--- src/rtl/generic_dsp_param_if.sv ---
// Signal bundle for one DSP slice: operands, control, cascade input and result flags.
// master drives the operation, slave is the slice itself.
interface generic_dsp_param_if #(
    parameter int unsigned AW  = 17,
    parameter int unsigned BW  = 17,
    parameter int unsigned CW  = 34,
    parameter int unsigned PW  = 48,
    parameter int unsigned POW = 34
);
    logic            valid_i;
    logic            CREG_en_i;
    logic [8:0]      OPMODE_i;
    logic            ALUMODE_i;
    logic            CARRYIN_i;
    logic [AW-1:0]   A_i;
    logic [BW-1:0]   B_i;
    logic [CW-1:0]   C_i;
    logic [PW-1:0]   PCIN_i;
    logic [POW-1:0]  P_o;
    logic [PW-1:0]   PCOUT_o;
    logic            valid_o;
    logic            pdet_o;
    logic            carry_o;

    modport master (
        output valid_i, CREG_en_i, OPMODE_i, ALUMODE_i, CARRYIN_i, A_i, B_i, C_i, PCIN_i,
        input  P_o, PCOUT_o, valid_o, pdet_o, carry_o
    );

    modport slave (
        input  valid_i, CREG_en_i, OPMODE_i, ALUMODE_i, CARRYIN_i, A_i, B_i, C_i, PCIN_i,
        output P_o, PCOUT_o, valid_o, pdet_o, carry_o
    );
endinterface

--- src/rtl/generic_dsp_param.sv ---
// Parametrised cascadable DSP slice: optional A/B/M/C registers, W/XY/Z operand muxes,
// add/subtract ALU with carry-in, P register with zero-pattern detect and carry-out.
module generic_dsp_param #(
    parameter int unsigned AW    = 17,
    parameter int unsigned BW    = 17,
    parameter int unsigned CW    = 34,
    parameter int unsigned PW    = 48,
    parameter int unsigned POW   = 34,
    parameter int unsigned SHIFT = 17,
    parameter int unsigned ABREG = 1,
    parameter int unsigned MREG  = 1,
    parameter int unsigned CREG  = 1
) (
    input logic                clock_i,
    input logic                reset_i,
    generic_dsp_param_if.slave bus
);
    typedef struct packed {
        logic       valid;
        logic [8:0] opmode;
        logic       alumode;
        logic       carryin;
    } ctl_t;

    localparam int unsigned CtlDepth = ABREG + MREG;

    ctl_t             ctl_in;
    ctl_t             ctl_s;
    logic [AW-1:0]    a_s;
    logic [BW-1:0]    b_s;
    logic [AW+BW-1:0] m_prod;
    logic [AW+BW-1:0] m_s;
    logic [CW-1:0]    c_s;
    logic [PW-1:0]    w_val;
    logic [PW-1:0]    xy_val;
    logic [PW-1:0]    z_val;
    logic [PW:0]      rhs;
    logic [PW:0]      sum;
    logic [PW-1:0]    p_q;
    logic             valid_q;
    logic             pdet_q;
    logic             carry_q;

    assign ctl_in = {bus.valid_i, bus.OPMODE_i, bus.ALUMODE_i, bus.CARRYIN_i};

    if (ABREG == 0) begin : g_ab_pass
        assign a_s = bus.A_i;
        assign b_s = bus.B_i;
    end else begin : g_ab_reg
        logic [AW-1:0] a_q [ABREG];
        logic [BW-1:0] b_q [ABREG];
        // A/B operand register chain of ABREG stages.
        always_ff @(posedge clock_i) begin
            if (reset_i) begin
                for (int i = 0; i < ABREG; i++) begin
                    a_q[i] <= '0;
                    b_q[i] <= '0;
                end
            end else begin
                a_q[0] <= bus.A_i;
                b_q[0] <= bus.B_i;
                for (int i = 1; i < ABREG; i++) begin
                    a_q[i] <= a_q[i-1];
                    b_q[i] <= b_q[i-1];
                end
            end
        end
        assign a_s = a_q[ABREG-1];
        assign b_s = b_q[ABREG-1];
    end

    assign m_prod = {{BW{1'b0}}, a_s} * {{AW{1'b0}}, b_s};

    if (MREG == 0) begin : g_m_pass
        assign m_s = m_prod;
    end else begin : g_m_reg
        logic [AW+BW-1:0] m_q;
        // Product register.
        always_ff @(posedge clock_i) begin
            if (reset_i) m_q <= '0;
            else         m_q <= m_prod;
        end
        assign m_s = m_q;
    end

    if (CtlDepth == 0) begin : g_ctl_pass
        assign ctl_s = ctl_in;
    end else begin : g_ctl_pipe
        ctl_t ctl_q [CtlDepth];
        // Delay control by the A/B+M depth so it meets its own product at the adder.
        always_ff @(posedge clock_i) begin
            if (reset_i) begin
                for (int i = 0; i < CtlDepth; i++) ctl_q[i] <= '0;
            end else begin
                ctl_q[0] <= ctl_in;
                for (int i = 1; i < CtlDepth; i++) ctl_q[i] <= ctl_q[i-1];
            end
        end
        assign ctl_s = ctl_q[CtlDepth-1];
    end

    if (CREG == 0) begin : g_c_pass
        assign c_s = bus.C_i;
    end else begin : g_c_reg
        logic [CW-1:0] c_q;
        // C holding register; not aligned with A/B, reset beats the load enable.
        always_ff @(posedge clock_i) begin
            if (reset_i)            c_q <= '0;
            else if (bus.CREG_en_i) c_q <= bus.C_i;
        end
        assign c_s = c_q;
    end

    // Operand muxes and the PW+1 bit add/subtract; bit PW is carry or borrow.
    always_comb begin
        w_val  = '0;
        xy_val = '0;
        z_val  = '0;
        if (ctl_s.opmode[8:7] == 2'b11) w_val = PW'(c_s);
        if (ctl_s.opmode[3:0] == 4'b0101) xy_val = PW'(m_s);
        case (ctl_s.opmode[6:4])
            3'b010:  z_val = p_q;
            3'b110:  z_val = p_q >> SHIFT;
            3'b001:  z_val = bus.PCIN_i;
            3'b101:  z_val = bus.PCIN_i >> SHIFT;
            default: z_val = '0;
        endcase
        rhs = {1'b0, w_val} + {1'b0, xy_val} + {{PW{1'b0}}, ctl_s.carryin};
        sum = ctl_s.alumode ? ({1'b0, z_val} - rhs) : ({1'b0, z_val} + rhs);
    end

    // P register and result flags; P updates every cycle, valid only qualifies it.
    always_ff @(posedge clock_i) begin
        if (reset_i) begin
            p_q     <= '0;
            valid_q <= 1'b0;
            pdet_q  <= 1'b0;
            carry_q <= 1'b0;
        end else begin
            p_q     <= sum[PW-1:0];
            valid_q <= ctl_s.valid;
            pdet_q  <= (sum[POW-1:0] == '0);
            carry_q <= sum[PW];
        end
    end

    assign bus.P_o     = p_q[POW-1:0];
    assign bus.PCOUT_o = p_q;
    assign bus.valid_o = valid_q;
    assign bus.pdet_o  = pdet_q;
    assign bus.carry_o = carry_q;
endmodule

--- src/flat_wrapper.sv ---
// flat-port wrapper written by rule: the top's interface ports become plain ports
module generic_dsp_param_flat 
#(
    parameter int unsigned AW    = 17,
    parameter int unsigned BW    = 17,
    parameter int unsigned CW    = 34,
    parameter int unsigned PW    = 48,
    parameter int unsigned POW   = 34,
    parameter int unsigned SHIFT = 17,
    parameter int unsigned ABREG = 1,
    parameter int unsigned MREG  = 1,
    parameter int unsigned CREG  = 1
)
  (clock_i, reset_i, bus_valid_i, bus_CREG_en_i, bus_OPMODE_i, bus_ALUMODE_i, bus_CARRYIN_i, bus_A_i, bus_B_i, bus_C_i, bus_PCIN_i, bus_P_o, bus_PCOUT_o, bus_valid_o, bus_pdet_o, bus_carry_o);
  generic_dsp_param_if #(.AW(AW), .BW(BW), .CW(CW), .PW(PW), .POW(POW)) bus_i ();
  input logic clock_i;
  input logic reset_i;
  input wire logic [$bits(bus_i.valid_i)-1:0] bus_valid_i;
  input wire logic [$bits(bus_i.CREG_en_i)-1:0] bus_CREG_en_i;
  input wire logic [$bits(bus_i.OPMODE_i)-1:0] bus_OPMODE_i;
  input wire logic [$bits(bus_i.ALUMODE_i)-1:0] bus_ALUMODE_i;
  input wire logic [$bits(bus_i.CARRYIN_i)-1:0] bus_CARRYIN_i;
  input wire logic [$bits(bus_i.A_i)-1:0] bus_A_i;
  input wire logic [$bits(bus_i.B_i)-1:0] bus_B_i;
  input wire logic [$bits(bus_i.C_i)-1:0] bus_C_i;
  input wire logic [$bits(bus_i.PCIN_i)-1:0] bus_PCIN_i;
  output wire logic [$bits(bus_i.P_o)-1:0] bus_P_o;
  output wire logic [$bits(bus_i.PCOUT_o)-1:0] bus_PCOUT_o;
  output wire logic [$bits(bus_i.valid_o)-1:0] bus_valid_o;
  output wire logic [$bits(bus_i.pdet_o)-1:0] bus_pdet_o;
  output wire logic [$bits(bus_i.carry_o)-1:0] bus_carry_o;
  assign bus_i.valid_i = bus_valid_i;
  assign bus_i.CREG_en_i = bus_CREG_en_i;
  assign bus_i.OPMODE_i = bus_OPMODE_i;
  assign bus_i.ALUMODE_i = bus_ALUMODE_i;
  assign bus_i.CARRYIN_i = bus_CARRYIN_i;
  assign bus_i.A_i = bus_A_i;
  assign bus_i.B_i = bus_B_i;
  assign bus_i.C_i = bus_C_i;
  assign bus_i.PCIN_i = bus_PCIN_i;
  assign bus_P_o = bus_i.P_o;
  assign bus_PCOUT_o = bus_i.PCOUT_o;
  assign bus_valid_o = bus_i.valid_o;
  assign bus_pdet_o = bus_i.pdet_o;
  assign bus_carry_o = bus_i.carry_o;
  generic_dsp_param #(.AW(AW), .BW(BW), .CW(CW), .PW(PW), .POW(POW), .SHIFT(SHIFT), .ABREG(ABREG), .MREG(MREG), .CREG(CREG)) u_core (.clock_i(clock_i), .reset_i(reset_i), .bus(bus_i));
endmodule
--- config.mk ---
export PLATFORM = asap7
export DESIGN_NAME = generic_dsp_param_flat
export DESIGN_NICKNAME = d
export VERILOG_FILES = /design/src/rtl/generic_dsp_param_if.sv /design/src/rtl/generic_dsp_param.sv /design/src/flat_wrapper.sv
export SDC_FILE = /design/constraint.sdc
export NUM_CORES = 1
export LEC_CHECK = 0
export BUFFER_PORTS_ARGS = -buffer_cell BUFx4_ASAP7_75t_R
export CAP_MARGIN = 20
export CELL_PAD_IN_SITES_DETAIL_PLACEMENT = 0
export CELL_PAD_IN_SITES_GLOBAL_PLACEMENT = 1
export CORE_MARGIN = 1.5
export CORE_UTILIZATION = 45
export CORNER = TC
export DETAILED_ROUTE_END_ITERATION = 16
export PLACE_DENSITY_LB_ADDON = 0.1
export SKIP_CTS_REPAIR_TIMING = 1
export SYNTH_ARGS = -nofsm -noshare
export SYNTH_HDL_FRONTEND = slang
export SYNTH_SLANG_ARGS = --single-unit
--- constraint.sdc ---
# times in ps, capacitances in fF
create_clock -name clock_i -period 2370 [get_ports clock_i]
set_clock_uncertainty 20 [all_clocks]
set_input_delay 237 -clock clock_i [delete_from_list [all_inputs] [get_ports clock_i]]
set_output_delay 237 -clock clock_i [all_outputs]
set_load 1 [all_outputs]
# Word level (Yosys, flattened, before mapping)
# Memories as Yosys holds them, arrays and structs flattened.
# Cells that the tools add are included.
dict set report word_totals {
  ff_bits 119
  mem_bits_rw 58
  in_bits 131
  out_inout_bits 85
  word_cells 38
  memories 3
}
# memory depth word_bits read_ports rd_clocked_by_memory_dff write_ports line
set mem_list {}
lappend mem_list {u_core.g_ctl_pipe.ctl_q 2 12 2 0 2 generic_dsp_param.sv:89} ;# ctl_t ctl_q [CtlDepth];
lappend mem_list {u_core.g_ab_reg.a_q 1 17 1 0 1 generic_dsp_param.sv:50} ;# logic [AW-1:0] a_q [ABREG];
lappend mem_list {u_core.g_ab_reg.b_q 1 17 1 0 1 generic_dsp_param.sv:51} ;# logic [BW-1:0] b_q [ABREG];
dict set report classes {
  n_addsub 4
  mul 1
  eq_ne 6
  mux 13
  n_bitwise 2
  n_reduce_logical 3
}
# cell count
set ops {}
lappend ops {{48-bit one-hot mux with 4 select lines} 1}
lappend ops {{34-bit two-way mux} 2}
lappend ops {{48-bit by 49-bit adder with 49-bit output} 1}
lappend ops {{49-bit by 1-bit adder with 49-bit output} 1}
lappend ops {{49-bit two-way mux} 1}
lappend ops {{48-bit by 49-bit subtractor with 49-bit output} 1}
lappend ops {{34-bit by 34-bit adder with 35-bit output} 1}
lappend ops {{34-bit logical NOT} 1}
lappend ops {{17-bit by 17-bit multiplier with 34-bit output} 1}
lappend ops {{17-bit two-way mux} 2}
lappend ops {{17-bit OR reduction} 2}
lappend ops {{12-bit two-way mux} 2}
lappend ops {{3-bit == test (second input constant)} 2}
lappend ops {{1-bit two-way mux} 5}
lappend ops {{4-bit by 3-bit == test with 1-bit output (second input constant)} 1}
lappend ops {{3-bit by 1-bit == test with 1-bit output (second input constant)} 1}
lappend ops {{3-bit by 2-bit == test with 1-bit output (second input constant)} 1}
lappend ops {{2-bit == test (second input constant)} 1}
lappend ops {{1-bit OR} 2}

# Longest topological paths before layout
# Gate-level depths: netlist of the first run.
# An unclocked memory read counts as a cell.
dict set report depth {
  ltp_word 8
  mapped_depth 30
}

# Worst setup path after synthesis of the first run
# No wires, ideal clock.
dict set report synth_timing {
  path_type {register to register}
  start {mem u_core.g_ctl_pipe.ctl_q[0][17] (netlist bit)}
  end {reg u_core.pdet_q, in the netlist u_core.bus.pdet_o}
  arrival_ps 1008.2
  t_required_ps 2329.7
  slack_ps 1321.5
  path_stages_with_launch 29
  n_path_buf 4
  synth_period_minus_slack_ps 1048.5
  cell_sequence {DFFHQNx1 INVx2 OR4x1 BUFx3 BUFx2 BUFx2 OR2x2 FAx1 INVx1 FAx1 XNOR2x2 XNOR2x2 NAND2x1 OR3x1 OR3x1 OR4x1 BUFx3 OR5x1 AO21x1 NAND3x1 AND3x1 AND5x1 AOI221x1 OA211x2 OA21x2 XNOR2x2 AND5x1 AND5x1 AND3x1}
}
# element line
set synth_lines {}
lappend synth_lines {{from (decl)} generic_dsp_param.sv:89}
lappend synth_lines {{to (signal assigned)} generic_dsp_param.sv:142} ;# pdet_q <= (sum[POW-1:0] == '0);
lappend synth_lines {{to (decl)} generic_dsp_param.sv:41} ;# logic pdet_q;

==> tab_implementation.tex, run 1 <==
\begin{tabular}{lr}
\hline
Metric & Value \\
\hline
\multicolumn{2}{l}{\textbf{Place}} \\
\quad Input/output buffers & 215 \\
\quad Placed inst area & 405 sq um \\
\quad Last weighted congestion value of the routability-driven placer & 0.621 \\
\quad Detailed Place HPWL & 8.41 mm \\
\multicolumn{2}{l}{\textbf{Global route}} \\
\quad Global-route wire length before repair & 15.2 mm \\
\quad Pin count of the biggest net entering global routing & 84 \\
\quad Total overflow reported by the global router & 0 \\
\quad Global-route usage over all layers & 11.5\% \\
\quad Vias in the first global route & 27188 \\
\multicolumn{2}{l}{\textbf{STA}} \\
\quad Upper clock frequency limit & 877 MHz \\
\quad Worst Hold Margin & 22.8 ps \\
\quad Pins over their slew limit & 0 \\
\quad Final period utilization & 48.1\% \\
\quad Normalized max-slew margin & 21.2\% \\
\quad Slew at the pin closest to its max-slew limit & 252 ps \\
\quad Total count of hold-check failures in the final report & 0 \\
\quad Total setup violations reported at the end of the flow & 0 \\
\quad Final worst path period need & 1140 ps \\
\quad RSZ-0062 raised after global routing & no \\
\quad Final TNS setup & 0 ps \\
\multicolumn{2}{l}{\textbf{Layout}} \\
\quad Design Area, Final & 413 sq um \\
\quad Syn-to-layout area delta & 5.64\% \\
\quad Number of nets in the final layout & 3780 \\
\quad Final design utilization & 48.1\% \\
\quad Antenna diodes & 0 \\
\quad Most frequent standard cell in the layout excluding fill and tap cells & INVx1\_ASAP7\_75t\_R \\
\quad Leading cell types in the layout, fill and taps excluded & INVx1\_ASAP7\_75t\_R (527), NOR2x1\_ASAP7\_75t\_R (410), FAx1\_ASAP7\_75t\_R (222) \\
\quad Share of cells above drive strength 1 & 35.9\% \\
\multicolumn{2}{l}{\textbf{Critical path}} \\
\quad R2r endpoint & u\_core.bus.PCOUT\_o[39] \\
\quad Required time worst endpoint & 2427 ps \\
\quad R2R setup slack & 1230 ps \\
\quad Cell-by-cell listing of the critical path & INVx2, OR4x1, BUFx3, OR2x2, FAx1, XNOR2x2, XNOR2x2, NAND2x1, OR3x1, OR3x1, OR4x1, OR3x1, NOR3x1, AND4x1, AO21x1, AO31x2, INVx1, OA21x2, NOR2x1, AND4x1, AO221x1, XNOR2x2, AND2x2 \\
\quad Worst Setup End Kind & register \\
\quad Maximum cell stage delay along the critical path & 101 ps \\
\quad Kind of start point of the critical path & register \\
\quad Top fanout value on the critical path & 74 \\
\quad CP Class & register to register \\
\quad Data arrival time at the worst-slack endpoint & 1197 ps \\
\quad Worst R2R Path Depth & 23 \\
\quad Crit path max-delay cell type & INVx1\_ASAP7\_75t\_R \\
\quad R2R Path Start & u\_core.g\_ctl\_pipe.ctl\_q[0][17] \\
\multicolumn{2}{l}{\textbf{CTS}} \\
\quad Clock latency at the later pin of the worst-skew pair & 88 ps \\
\quad Number of sinks handled by clock tree synthesis & 177 \\
\quad Master cell of the clock root buffer & BUFx8\_ASAP7\_75t\_R \\
\quad TritonCTS Buffers & 17 \\
\quad Clock-pin transition on the worst setup and hold timing paths & 17 ps \\
\quad Number of buffers on the longest clock path & 2 \\
\quad H-Tree Depth & 4 \\
\quad CTS tree & done \\
\multicolumn{2}{l}{\textbf{Floorplan}} \\
\quad X dimension of the die & 32.5 um \\
\quad Count of pins on the block boundary & 216 \\
\quad Starting utilization of the core area & 45.6\% \\
\quad Die area & 1050 sq um \\
\quad Count of standard-cell rows & 108 \\
\quad Area inside the core boundary & 858 sq um \\
\quad Die height & 32.5 um \\
\multicolumn{2}{l}{\textbf{Route}} \\
\quad Vias post-DR & 29490 \\
\quad Total length of routed M3 wires & 5.29 mm \\
\quad Number of detailed-route iterations in the first pass & 4 \\
\quad Detailed Route Iter0 Violations & 719 \\
\quad Per-cell via count in the routed design & 7.95 \\
\quad Routed length on M4 & 766 um \\
\quad Final antenna-violating net count & 0 \\
\quad WL/cell & 2.72 um \\
\quad Routed M2 length & 3.78 mm \\
\quad Detailed Route WL & 10.1 mm \\
\quad Drc violations & 0 \\
\multicolumn{2}{l}{\textbf{Logic synthesis}} \\
\quad Number of nets produced by synthesis & 3759 \\
\quad Compound-gate portion of the synthesized area & 21.6\% \\
\quad Synthesized flop and latch total & 177 \\
\quad Simple-Gate Fraction of Synth Area & 29.8\% \\
\quad Fraction of the mapped netlist area in adder cells & 13.8\% \\
\quad Count of warnings emitted by yosys & 1 \\
\quad Dominant synthesized flop cell & DFFHQNx1\_ASAP7\_75t\_R \\
\quad Post-synth cell types & 48 \\
\quad Async S/R FF share, synth & 0\% \\
\quad Post-synthesis cell area & 391 sq um \\
\quad Synthesized-area fraction occupied by xor and xnor cells & 11.3\% \\
\quad Instance count of the mapped netlist & 3406 \\
\quad Largest family of logic cells by synthesized area & simple AND/OR/NAND/NOR gates \\
\quad Mean area per synthesized cell & 0.115 sq um \\
\quad Portion of the post-synthesis area used by sequential elements & 13.2\% \\
\multicolumn{2}{l}{\textbf{Power}} \\
\quad Power density cells & 1290 nW/um\^{}2 \\
\quad Largest vdd supply drop & 694 uV \\
\quad Post-route total power & 0.534 mW \\
\quad Sw Share & 40.1\% \\
\quad Sequential share of power & 25.5\% \\
\quad Reported leakage power & 371 nW \\
\quad Reported net switching power & 0.214 mW \\
\quad Portion of total power attributed to combinational logic & 55.8\% \\
\quad Internal cell power & 0.319 mW \\
\quad Clock Power Share & 18.6\% \\
\multicolumn{2}{l}{\textbf{Worst hold path}} \\
\quad Hold Crit Endpoint & u\_core.g\_ctl\_pipe.ctl\_q[0][12] \\
\quad WHS Path Cells & 1 \\
\quad HP Start & u\_core.g\_ctl\_pipe.ctl\_q[0][0] \\
\quad Class of the tightest hold or removal check & register to register \\
\multicolumn{2}{l}{\textbf{Flow run}} \\
\quad \# Max-Cap Violations & 0 \\
\multicolumn{2}{l}{\textbf{Run status}} \\
\quad Result of the run & completed \\
\hline
\end{tabular}
[synth_stat cells (all sizes together) (11+ instances only)]
master  number  area share (%)
NOR2       410             9.2
AO22        19            0.65
AO32        44             1.3
OR4         65             1.7
XNOR2      201             8.2
DFFHQN     177              13
AND3        62             1.4
OA22        13            0.48
AOI21       44             1.3
MAJ         65             2.2
OA21       109             2.8
AOI221      27             1.4
AOI22       28             1.0
BUF        232             4.4
OAI21       23            0.69
AND5        11            0.33
AO221       34             1.3
OR3        120             2.7
AO211       17             1.0
AO21       114             2.6
OA211       91             2.7
NAND2      129             2.9
AO31        29             1.7
AND2       182             4.1
FA         222              12
XOR2        75             3.1
INV        531             5.9
AOI211      16            0.72
OA31        21             1.2
AND4        41             1.1
OR2        147             3.3
NOR3        20            0.82
NAND3       17            0.70
OR5         55             1.6
[flip-flops by register name, summed over array words and instances (netlist names)]
| name | cells |
|---|---|
| u_core.bus.PCOUT_o | 48 |
| u_core.bus.carry_o | 1 |
| u_core.bus.pdet_o | 1 |
| u_core.bus.valid_o | 1 |
| u_core.c_s | 34 |
| u_core.g_ab_reg.a_q | 17 |
| u_core.g_ab_reg.b_q | 17 |
| u_core.g_ctl_pipe.ctl_q | 24 |
| u_core.g_m_reg.m_q | 34 |
[critical path, delay by kind of cell, from the launching register on]
family,cells,cell delay (ps)
AND/OR/NAND/NOR,12,469
AO/OA/AOI/OAI,4,204
buffers and inverters,3,190
XOR/XNOR,3,121
flip-flops,1,67
adder cells (fa/ha/maj),1,39
[power groups by stage]
stage               sequential (mW)  combinational, mW  clock [mW]
floorplan                     0.124              0.257           0
global placement              0.139              0.296           0
detailed placement            0.139              0.298           0
CTS                           0.136              0.299       0.101
global route                  0.137              0.312       0.104
finish                        0.136              0.298      0.0995
[layout make-up]
class / count / area [sq um]
clock buffer: 22 / 6.17
clock inverter: 10 / 1.50
fill: 4591 / 445
inverter: 531 / 23.3
multi-input combinational: 2466 / 299
sequential: 177 / 51.6
tap: 271 / 7.90
timing repair buffer: 234 / 23.6
[logic make-up (layout without fill, tap and decap cells)]
| kind of cell | count (synthesis) | count (layout) |
|---|---|---|
| XOR/XNOR | 276 | 276 |
| AND/OR/NAND/NOR | 1259 | 1259 |
| buffers and inverters | 763 | 797 |
| flip-flops | 177 | 177 |
| AO/OA/AOI/OAI | 644 | 644 |
| adder cells (fa/ha/maj) | 287 | 287 |
[routing by layer]
metal	global-route usage, %	vias to the layer above	part of all wire (%)
M7	0	-	0
M2	25.4	16807	37
M6	0	0	0
M4	2.71	220	7.6
M3	25.0	1584	52
M1	-	10879	-
M5	2.22	0	2.6
[how the worst max path moves through the flow]
| stage | start | to |
|---|---|---|
| 2_1_floorplan | u_core.g_ctl_pipe.ctl_q[0][17] | u_core.bus.pdet_o |
| 3_3_place_gp | u_core.g_ctl_pipe.ctl_q[0][17] | u_core.bus.PCOUT_o[43] |
| 3_5_place_dp | u_core.g_ctl_pipe.ctl_q[0][17] | u_core.bus.PCOUT_o[47] |
| 4_1_cts | u_core.g_ctl_pipe.ctl_q[0][17] | u_core.bus.PCOUT_o[39] |
| 5_1_grt | u_core.g_ctl_pipe.ctl_q[0][17] | u_core.bus.PCOUT_o[39] |
| 6_report | u_core.g_ctl_pipe.ctl_q[0][17] | u_core.bus.PCOUT_o[39] |
[metrics by stage]
step | setup slack [ps] | cells
floorplan | 1322 | 3406
global placement | 1240 | 3679
detailed placement | 1224 | 3679
CTS | 1226 | 3711
global route | 1182 | 3711
finish | 1230 | 3711
Power figures use the tool's default switching activity.
==> run 2, diff against run 1 <==
==> constraint.sdc (replaced) <==
# times in ps, capacitances in fF
create_clock -name clock_i -period 1160 [get_ports clock_i]
set_clock_uncertainty 20 [all_clocks]
set_input_delay 116 -clock clock_i [delete_from_list [all_inputs] [get_ports clock_i]]
set_output_delay 116 -clock clock_i [all_outputs]
set_load 1 [all_outputs]
==> run 2 against run 1 <==
Against the previous run:
- hold slack improved by 0.095 ps
- global-route usage is 0.13 points higher
- count of clock-buffer cells in the layout unchanged
- flip-flop and latch count did not move
- first-iteration DRC count up 0.56%
- core utilization is 0.52 points higher
- worst setup slack worse by 1100 ps
- non-clock buffer count grew 32
- critical endpoint is now u_core.g_m_reg.m_q[32]
- highest routed layer is now M6
==> tab_implementation.tex, run 2 (synthesized netlist as in run 1, its figures left out) <==
\begin{tabular}{lr}
\hline
Metric & Value \\
\hline
\multicolumn{2}{l}{\textbf{Floorplan}} \\
\quad Count of pins on the block boundary & 216 (unchanged) \\
\quad Starting utilization of the core area & 45.6\% (unchanged) \\
\quad Count of standard-cell rows & 108 (unchanged) \\
\quad Area inside the core boundary & 858 sq um (unchanged) \\
\quad Die area & 1050 sq um (unchanged) \\
\quad Die height & 32.5 um (unchanged) \\
\quad X dimension of the die & 32.5 um (unchanged) \\
\multicolumn{2}{l}{\textbf{Place}} \\
\quad Last weighted congestion value of the routability-driven placer & 0.610 (-1.8\%) \\
\quad Detailed Place HPWL & 8.64 mm (+2.7\%) \\
\quad Placed inst area & 408 sq um (+0.75\%) \\
\quad Post-Place Setup Slack & 97.8 ps (-1126 ps) \\
\quad Input/output buffers & 215 (unchanged) \\
\multicolumn{2}{l}{\textbf{STA}} \\
\quad Upper clock frequency limit & 932 MHz (+6.2\%) \\
\quad Total setup violations reported at the end of the flow & 0 (unchanged) \\
\quad Final TNS setup & 0 ps (unchanged) \\
\quad Slew at the pin closest to its max-slew limit & 214 ps (-37.6 ps) \\
\quad Final worst path period need & 1073 ps (-66.6 ps) \\
\quad Worst Hold Margin & 22.9 ps (+0.0952 ps) \\
\quad RSZ-0062 raised after global routing & no \\
\quad Final period utilization & 92.5\% (+44 points) \\
\quad Total count of hold-check failures in the final report & 0 (unchanged) \\
\quad Normalized max-slew margin & 33.0\% (+12 points) \\
\quad Pins over their slew limit & 0 (unchanged) \\
\quad Crit path setup slack, layout & 86.6 ps (-1143 ps) \\
\multicolumn{2}{l}{\textbf{Critical path}} \\
\quad Crit path max-delay cell type & DFFHQNx1\_ASAP7\_75t\_R \\
\quad Largest delay contributor family on the critical path & adder cells \\
\quad Top fanout value on the critical path & 14 (-81\%) \\
\quad Worst Setup End Kind & register \\
\quad Stages on worst setup path & 26 (+13\%) \\
\quad Data arrival time at the worst-slack endpoint & 1124 ps (-73 ps) \\
\quad CP Class & register to register \\
\quad Worst R2R Path Depth & 26 (+13\%) \\
\quad Required time worst endpoint & 1211 ps (-1217 ps) \\
\quad Bufs and invs on worst path & 6 (+3) \\
\quad Kind of start point of the critical path & register \\
\quad Maximum cell stage delay along the critical path & 114 ps (+13 ps) \\
\quad Cell with the most instances on the worst path & FAx1\_ASAP7\_75t\_R \\
\multicolumn{2}{l}{\textbf{Route}} \\
\quad WL/cell & 2.73 um (+0.43\%) \\
\quad Per-cell via count in the routed design & 7.89 (-0.71\%) \\
\quad Drc violations & 0 (unchanged) \\
\quad Final antenna-violating net count & 0 (unchanged) \\
\quad Detailed Route Iter0 Violations & 723 (+0.56\%) \\
\quad Detailed Route WL & 10.2 mm (+1.3\%) \\
\quad Vias post-DR & 29532 (+0.14\%) \\
\quad Number of detailed-route iterations in the first pass & 4 (unchanged) \\
\multicolumn{2}{l}{\textbf{Flow run}} \\
\quad \# Max-Cap Violations & 0 (unchanged) \\
\multicolumn{2}{l}{\textbf{Power}} \\
\quad Clock Power Share & 20.1\% (+1.5 points) \\
\quad Portion of total power attributed to combinational logic & 55.5\% (-0.3 points) \\
\quad Sw Share & 39.8\% (-0.33 points) \\
\quad Largest vdd supply drop & 1620 uV (+130\%) \\
\quad Sequential share of power & 24.4\% (-1.1 points) \\
\quad Reported net switching power & 0.443 mW (+110\%) \\
\quad Internal cell power & 0.671 mW (+110\%) \\
\quad Reported leakage power & 377 nW (+1.7\%) \\
\quad Power density cells & 2670 nW/um\^{}2 (+110\%) \\
\quad Post-route total power & 1.11 mW (+110\%) \\
\multicolumn{2}{l}{\textbf{CTS}} \\
\quad TritonCTS Buffers & 17 (unchanged) \\
\quad H-Tree Depth & 4 (unchanged) \\
\quad Number of sinks handled by clock tree synthesis & 177 (unchanged) \\
\quad Master cell of the clock root buffer & BUFx8\_ASAP7\_75t\_R \\
\quad Number of buffers on the longest clock path & 2 (unchanged) \\
\quad Clock-pin transition on the worst setup and hold timing paths & 15 ps (-2 ps) \\
\quad CTS tree & done \\
\quad Clock latency at the later pin of the worst-skew pair & 90 ps (+3 ps) \\
\multicolumn{2}{l}{\textbf{Global route}} \\
\quad Total overflow reported by the global router & 0 (unchanged) \\
\quad Pin count of the biggest net entering global routing & 80 (-4.8\%) \\
\quad Global-route usage over all layers & 11.6\% (+0.13 points) \\
\quad Vias in the first global route & 27551 (+1.3\%) \\
\quad Global-route wire length before repair & 15.4 mm (+1.2\%) \\
\multicolumn{2}{l}{\textbf{Layout}} \\
\quad Flip-flop count of the largest register, all copies and words added & 48 (unchanged) \\
\quad Syn-to-layout area delta & 6.78\% \\
\quad Design Area, Final & 417 sq um (+1.1\%) \\
\quad Number of nets in the final layout & 3812 (+0.85\%) \\
\quad Most frequent standard cell in the layout excluding fill and tap cells & INVx1\_ASAP7\_75t\_R \\
\quad Leading cell types in the layout, fill and taps excluded & INVx1\_ASAP7\_75t\_R (527), NOR2x1\_ASAP7\_75t\_R (410), FAx1\_ASAP7\_75t\_R (222) \\
\quad Share of cells above drive strength 1 & 36.5\% (+0.59 points) \\
\quad Antenna diodes & 0 (unchanged) \\
\multicolumn{2}{l}{\textbf{Worst hold path}} \\
\quad Class of the tightest hold or removal check & register to register \\
\quad WHS Path Cells & 1 (unchanged) \\
\multicolumn{2}{l}{\textbf{Run status}} \\
\quad Result of the run & completed \\
\hline
\end{tabular}
[run 2: routing by layer]
metal,track usage [%],vias up,wire length [um]
M1,-,10947,-
M2,25.7,16729,3740
M3,25.5,1619,5410
M4,2.51,233,804
M5,2.22,4,265
M6,0,0,4
M7,0,-,0
[run 2: metrics by stage]
step	instances	utilization [%]
2_1_floorplan	3406	-
3_3_place_gp	3711	47.6
3_5_place_dp	3711	47.6
4_1_cts	3743	48.6
5_1_grt	3743	48.6
6_report	3743	48.6
[run 2: area by class of cell]
| class | count | area [sq um] |
|---|---|---|
| clock buffers | 22 | 6.90 |
| clock inverters | 10 | 2.19 |
| fillers | 4539 | 441 |
| inverters | 531 | 23.3 |
| multi-input cells | 2466 | 299 |
| flip-flops and latches | 177 | 51.6 |
| well taps | 271 | 7.90 |
| repair buffers | 266 | 26.6 |
[run 2: power by group through the flow]
| stage | Combinational, mW | Clock, mW | Sequential [mW] |
|---|---|---|---|
| 4_1_cts | 0.620 | 0.226 | 0.271 |
| 2_1_floorplan | 0.525 | 0 | 0.254 |
| 3_3_place_gp | 0.615 | 0 | 0.277 |
| 3_5_place_dp | 0.619 | 0 | 0.277 |
| 6_report | 0.618 | 0.224 | 0.271 |
| 5_1_grt | 0.646 | 0.233 | 0.273 |
[run 2: worst paths after layout]
| path | start | to | slack, ps |
|---|---|---|---|
| max | u_core.g_ab_reg.a_q[0][3] | u_core.g_m_reg.m_q[32] | 87 |
| max reg2reg | u_core.g_ab_reg.a_q[0][3] | u_core.g_m_reg.m_q[32] | 87 |
| min | u_core.g_ctl_pipe.ctl_q[0][23] | u_core.bus.valid_o | 23 |
| min reg2reg | u_core.g_ctl_pipe.ctl_q[0][23] | u_core.bus.valid_o | 23 |
==> run 3, diff against run 2 <==
--- a/config.mk
+++ b/config.mk
@@ -13,7 +13,7 @@
 export CORE_UTILIZATION = 45
 export CORNER = TC
 export DETAILED_ROUTE_END_ITERATION = 16
-export PLACE_DENSITY_LB_ADDON = 0.1
+export PLACE_DENSITY = 0.86
 export SKIP_CTS_REPAIR_TIMING = 1
 export SYNTH_ARGS = -nofsm -noshare
 export SYNTH_HDL_FRONTEND = slang
==> run 3 against run 2 <==
Against the previous run:
- via count fell by 0.81%
- global-route usage fell by 0.91 points
- flip-flop and latch count did not move
- critical path depth did not move
- largest power group unchanged
- sequential power barely moved
==> tab_implementation.tex, run 3 (synthesized netlist as in run 1, its figures left out) <==
\begin{tabular}{lr}
\hline
Metric & Value \\
\hline
\multicolumn{2}{l}{\textbf{Run status}} \\
\quad Result of the run & completed \\
\multicolumn{2}{l}{\textbf{Layout}} \\
\quad Flip-flop count of the largest register, all copies and words added & 48 (unchanged) \\
\quad Fillers & 4509 (-0.66\%) \\
\quad Share of cells above drive strength 1 & 36.5\% (about the same) \\
\quad Syn-to-layout area delta & 6.65\% \\
\quad Antenna diodes & 0 (unchanged) \\
\quad Number of nets in the final layout & 3814 (+0.052\%) \\
\quad Leading cell types in the layout, fill and taps excluded & INVx1\_ASAP7\_75t\_R (527), NOR2x1\_ASAP7\_75t\_R (410), FAx1\_ASAP7\_75t\_R (222) \\
\quad Most frequent standard cell in the layout excluding fill and tap cells & INVx1\_ASAP7\_75t\_R \\
\multicolumn{2}{l}{\textbf{STA}} \\
\quad Total setup violations reported at the end of the flow & 0 (unchanged) \\
\quad Pins over their slew limit & 0 (unchanged) \\
\quad RSZ-0062 raised after global routing & no \\
\quad Normalized max-slew margin & 21.2\% (-12 points) \\
\quad Upper clock frequency limit & 934 MHz (+0.25\%) \\
\quad Crit path setup slack, layout & 89.2 ps (+2.65 ps) \\
\quad Final worst path period need & 1071 ps (-2.65 ps) \\
\quad Total count of hold-check failures in the final report & 0 (unchanged) \\
\quad Final TNS setup & 0 ps (unchanged) \\
\quad Final period utilization & 92.3\% (-0.23 points) \\
\quad Slew at the pin closest to its max-slew limit & 252 ps (+37.6 ps) \\
\multicolumn{2}{l}{\textbf{Critical path}} \\
\quad Bufs and invs on worst path & 6 (unchanged) \\
\quad Maximum cell stage delay along the critical path & 118 ps (+5 ps) \\
\quad Crit path max-delay cell type & DFFHQNx1\_ASAP7\_75t\_R \\
\quad Kind of start point of the critical path & register \\
\quad Largest delay contributor family on the critical path & adder cells \\
\quad Required time worst endpoint & 1207 ps (-4 ps) \\
\quad Data arrival time at the worst-slack endpoint & 1118 ps (-6 ps) \\
\quad Cell with the most instances on the worst path & FAx1\_ASAP7\_75t\_R \\
\quad Worst Setup End Kind & register \\
\quad CP Class & register to register \\
\quad Top fanout value on the critical path & 13 (-1) \\
\multicolumn{2}{l}{\textbf{Global route}} \\
\quad M2 track demand over resource & 24.4\% (-1.2 points) \\
\quad M3 Use GR & 22.6\% (-2.9 points) \\
\quad Total overflow reported by the global router & 0 (unchanged) \\
\quad M4 usage in global routing & 2.53\% (+0.015 points) \\
\quad Pin count of the biggest net entering global routing & 96 (+20\%) \\
\quad Top Usage Layer GRT & M2 \\
\quad Global-route usage over all layers & 10.7\% (-0.91 points) \\
\quad Global-route wire length before repair & 14.4 mm (-6.5\%) \\
\quad Vias in the first global route & 26392 (-4.2\%) \\
\multicolumn{2}{l}{\textbf{CTS}} \\
\quad Master cell of the clock root buffer & BUFx8\_ASAP7\_75t\_R \\
\quad TritonCTS Buffers & 17 (unchanged) \\
\quad CTS tree & done \\
\quad Number of buffers on the longest clock path & 2 (unchanged) \\
\quad Clock latency at the later pin of the worst-skew pair & 89 ps (about the same) \\
\quad H-Tree Depth & 4 (unchanged) \\
\quad Number of sinks handled by clock tree synthesis & 177 (unchanged) \\
\quad Clock-pin transition on the worst setup and hold timing paths & 16 ps (about the same) \\
\multicolumn{2}{l}{\textbf{Route}} \\
\quad Detailed Route WL & 9.42 mm (-7.9\%) \\
\quad Final antenna-violating net count & 0 (unchanged) \\
\quad Routed length on M4 & 965 um (+20\%) \\
\quad Total length of routed M3 wires & 4.82 mm (-11\%) \\
\quad WL/cell & 2.52 um (-7.9\%) \\
\quad Vias post-DR & 29292 (-0.81\%) \\
\quad Drc violations & 0 (unchanged) \\
\quad Detailed Route Iter0 Violations & 890 (+23\%) \\
\quad Per-cell via count in the routed design & 7.82 (-0.84\%) \\
\quad Routed M2 length & 3.37 mm (-9.9\%) \\
\quad Number of detailed-route iterations in the first pass & 4 (unchanged) \\
\multicolumn{2}{l}{\textbf{Power}} \\
\quad Reported leakage power & 377 nW (about the same) \\
\quad Power density cells & 2650 nW/um\^{}2 (-0.67\%) \\
\quad Largest vdd supply drop & 1440 uV (-11\%) \\
\multicolumn{2}{l}{\textbf{Floorplan}} \\
\quad X dimension of the die & 32.5 um (unchanged) \\
\quad Die height & 32.5 um (unchanged) \\
\quad Die area & 1050 sq um (unchanged) \\
\quad Area inside the core boundary & 858 sq um (unchanged) \\
\quad Starting utilization of the core area & 45.6\% (unchanged) \\
\quad Count of pins on the block boundary & 216 (unchanged) \\
\quad Count of standard-cell rows & 108 (unchanged) \\
\multicolumn{2}{l}{\textbf{Worst hold path}} \\
\quad Class of the tightest hold or removal check & register to register \\
\multicolumn{2}{l}{\textbf{Place}} \\
\quad Detailed Place HPWL & 7.85 mm (-9.1\%) \\
\quad Input/output buffers & 215 (unchanged) \\
\quad Last weighted congestion value of the routability-driven placer & 0.628 (+3.0\%) \\
\quad Post-Place Setup Slack & 103 ps (+5.14 ps) \\
\multicolumn{2}{l}{\textbf{Flow run}} \\
\quad \# Max-Cap Violations & 0 (unchanged) \\
\hline
\end{tabular}
[run 3: cell count changes in the layout (fill, tap and decap cells not counted)]
cell / delta
BUFx3_ASAP7_75t_R: +4
INVx5_ASAP7_75t_R: +3
BUFx10_ASAP7_75t_R: +2
BUFx6f_ASAP7_75t_R: -2
CKINVDCx5p33_ASAP7_75t_R: -2
BUFx2_ASAP7_75t_R: -1
CKINVDCx6p67_ASAP7_75t_R: -1
INVx3_ASAP7_75t_R: -1
INVx8_ASAP7_75t_R: -1
[run 3: stage by stage]
step	area [sq um]	hold WS (ps)	util (%)	instances	power, mW
6_report	417	21.6	48.6	3744	1.11
5_1_grt	417	23.1	48.6	3744	1.14
4_1_cts	417	23.0	48.6	3744	1.11
3_5_place_dp	408	29.1	47.6	3713	0.885
3_3_place_gp	408	29.0	47.6	3713	0.883
2_1_floorplan	391	28.9	-	3406	0.778
[run 3: final timing paths]
kind	slack, ps	cells past startpoint	to	start
hold / removal	22	1	u_core.g_ctl_pipe.ctl_q[0][18]	u_core.g_ctl_pipe.ctl_q[0][6]
setup reg to reg	89	26	u_core.g_m_reg.m_q[32]	u_core.g_ab_reg.a_q[0][4]
setup / recovery	89	26	u_core.g_m_reg.m_q[32]	u_core.g_ab_reg.a_q[0][4]
hold reg to reg	22	1	u_core.g_ctl_pipe.ctl_q[0][18]	u_core.g_ctl_pipe.ctl_q[0][6]
[run 3: layer usage]
metal  vias up  part of all wire (%)
M1       10945                     -
M6           0                 0.032
M2       16317                    36
M7           -                     0
M3        1808                    51
M4         220                    10
M5           2                   2.8
[run 3: power by group]
group	internal (mW)	switching (mW)	total [mW]
Combinational	0.306	0.306	0.612
Clock	0.139	0.0842	0.223
Sequential	0.231	0.0393	0.271
Total	0.675	0.430	1.11
[run 3: layout make-up]
type                       count  area, sq um  share of cell area [%]
multi-input combinational   2466          299                    71.7
sequential                   177         51.6                    12.4
timing repair buffer         268         26.7                    6.40
inverter                     531         23.3                    5.59
tap                          271         7.90                    1.90
clock buffer                  23         7.23                    1.73
clock inverter                 8         1.28                   0.308
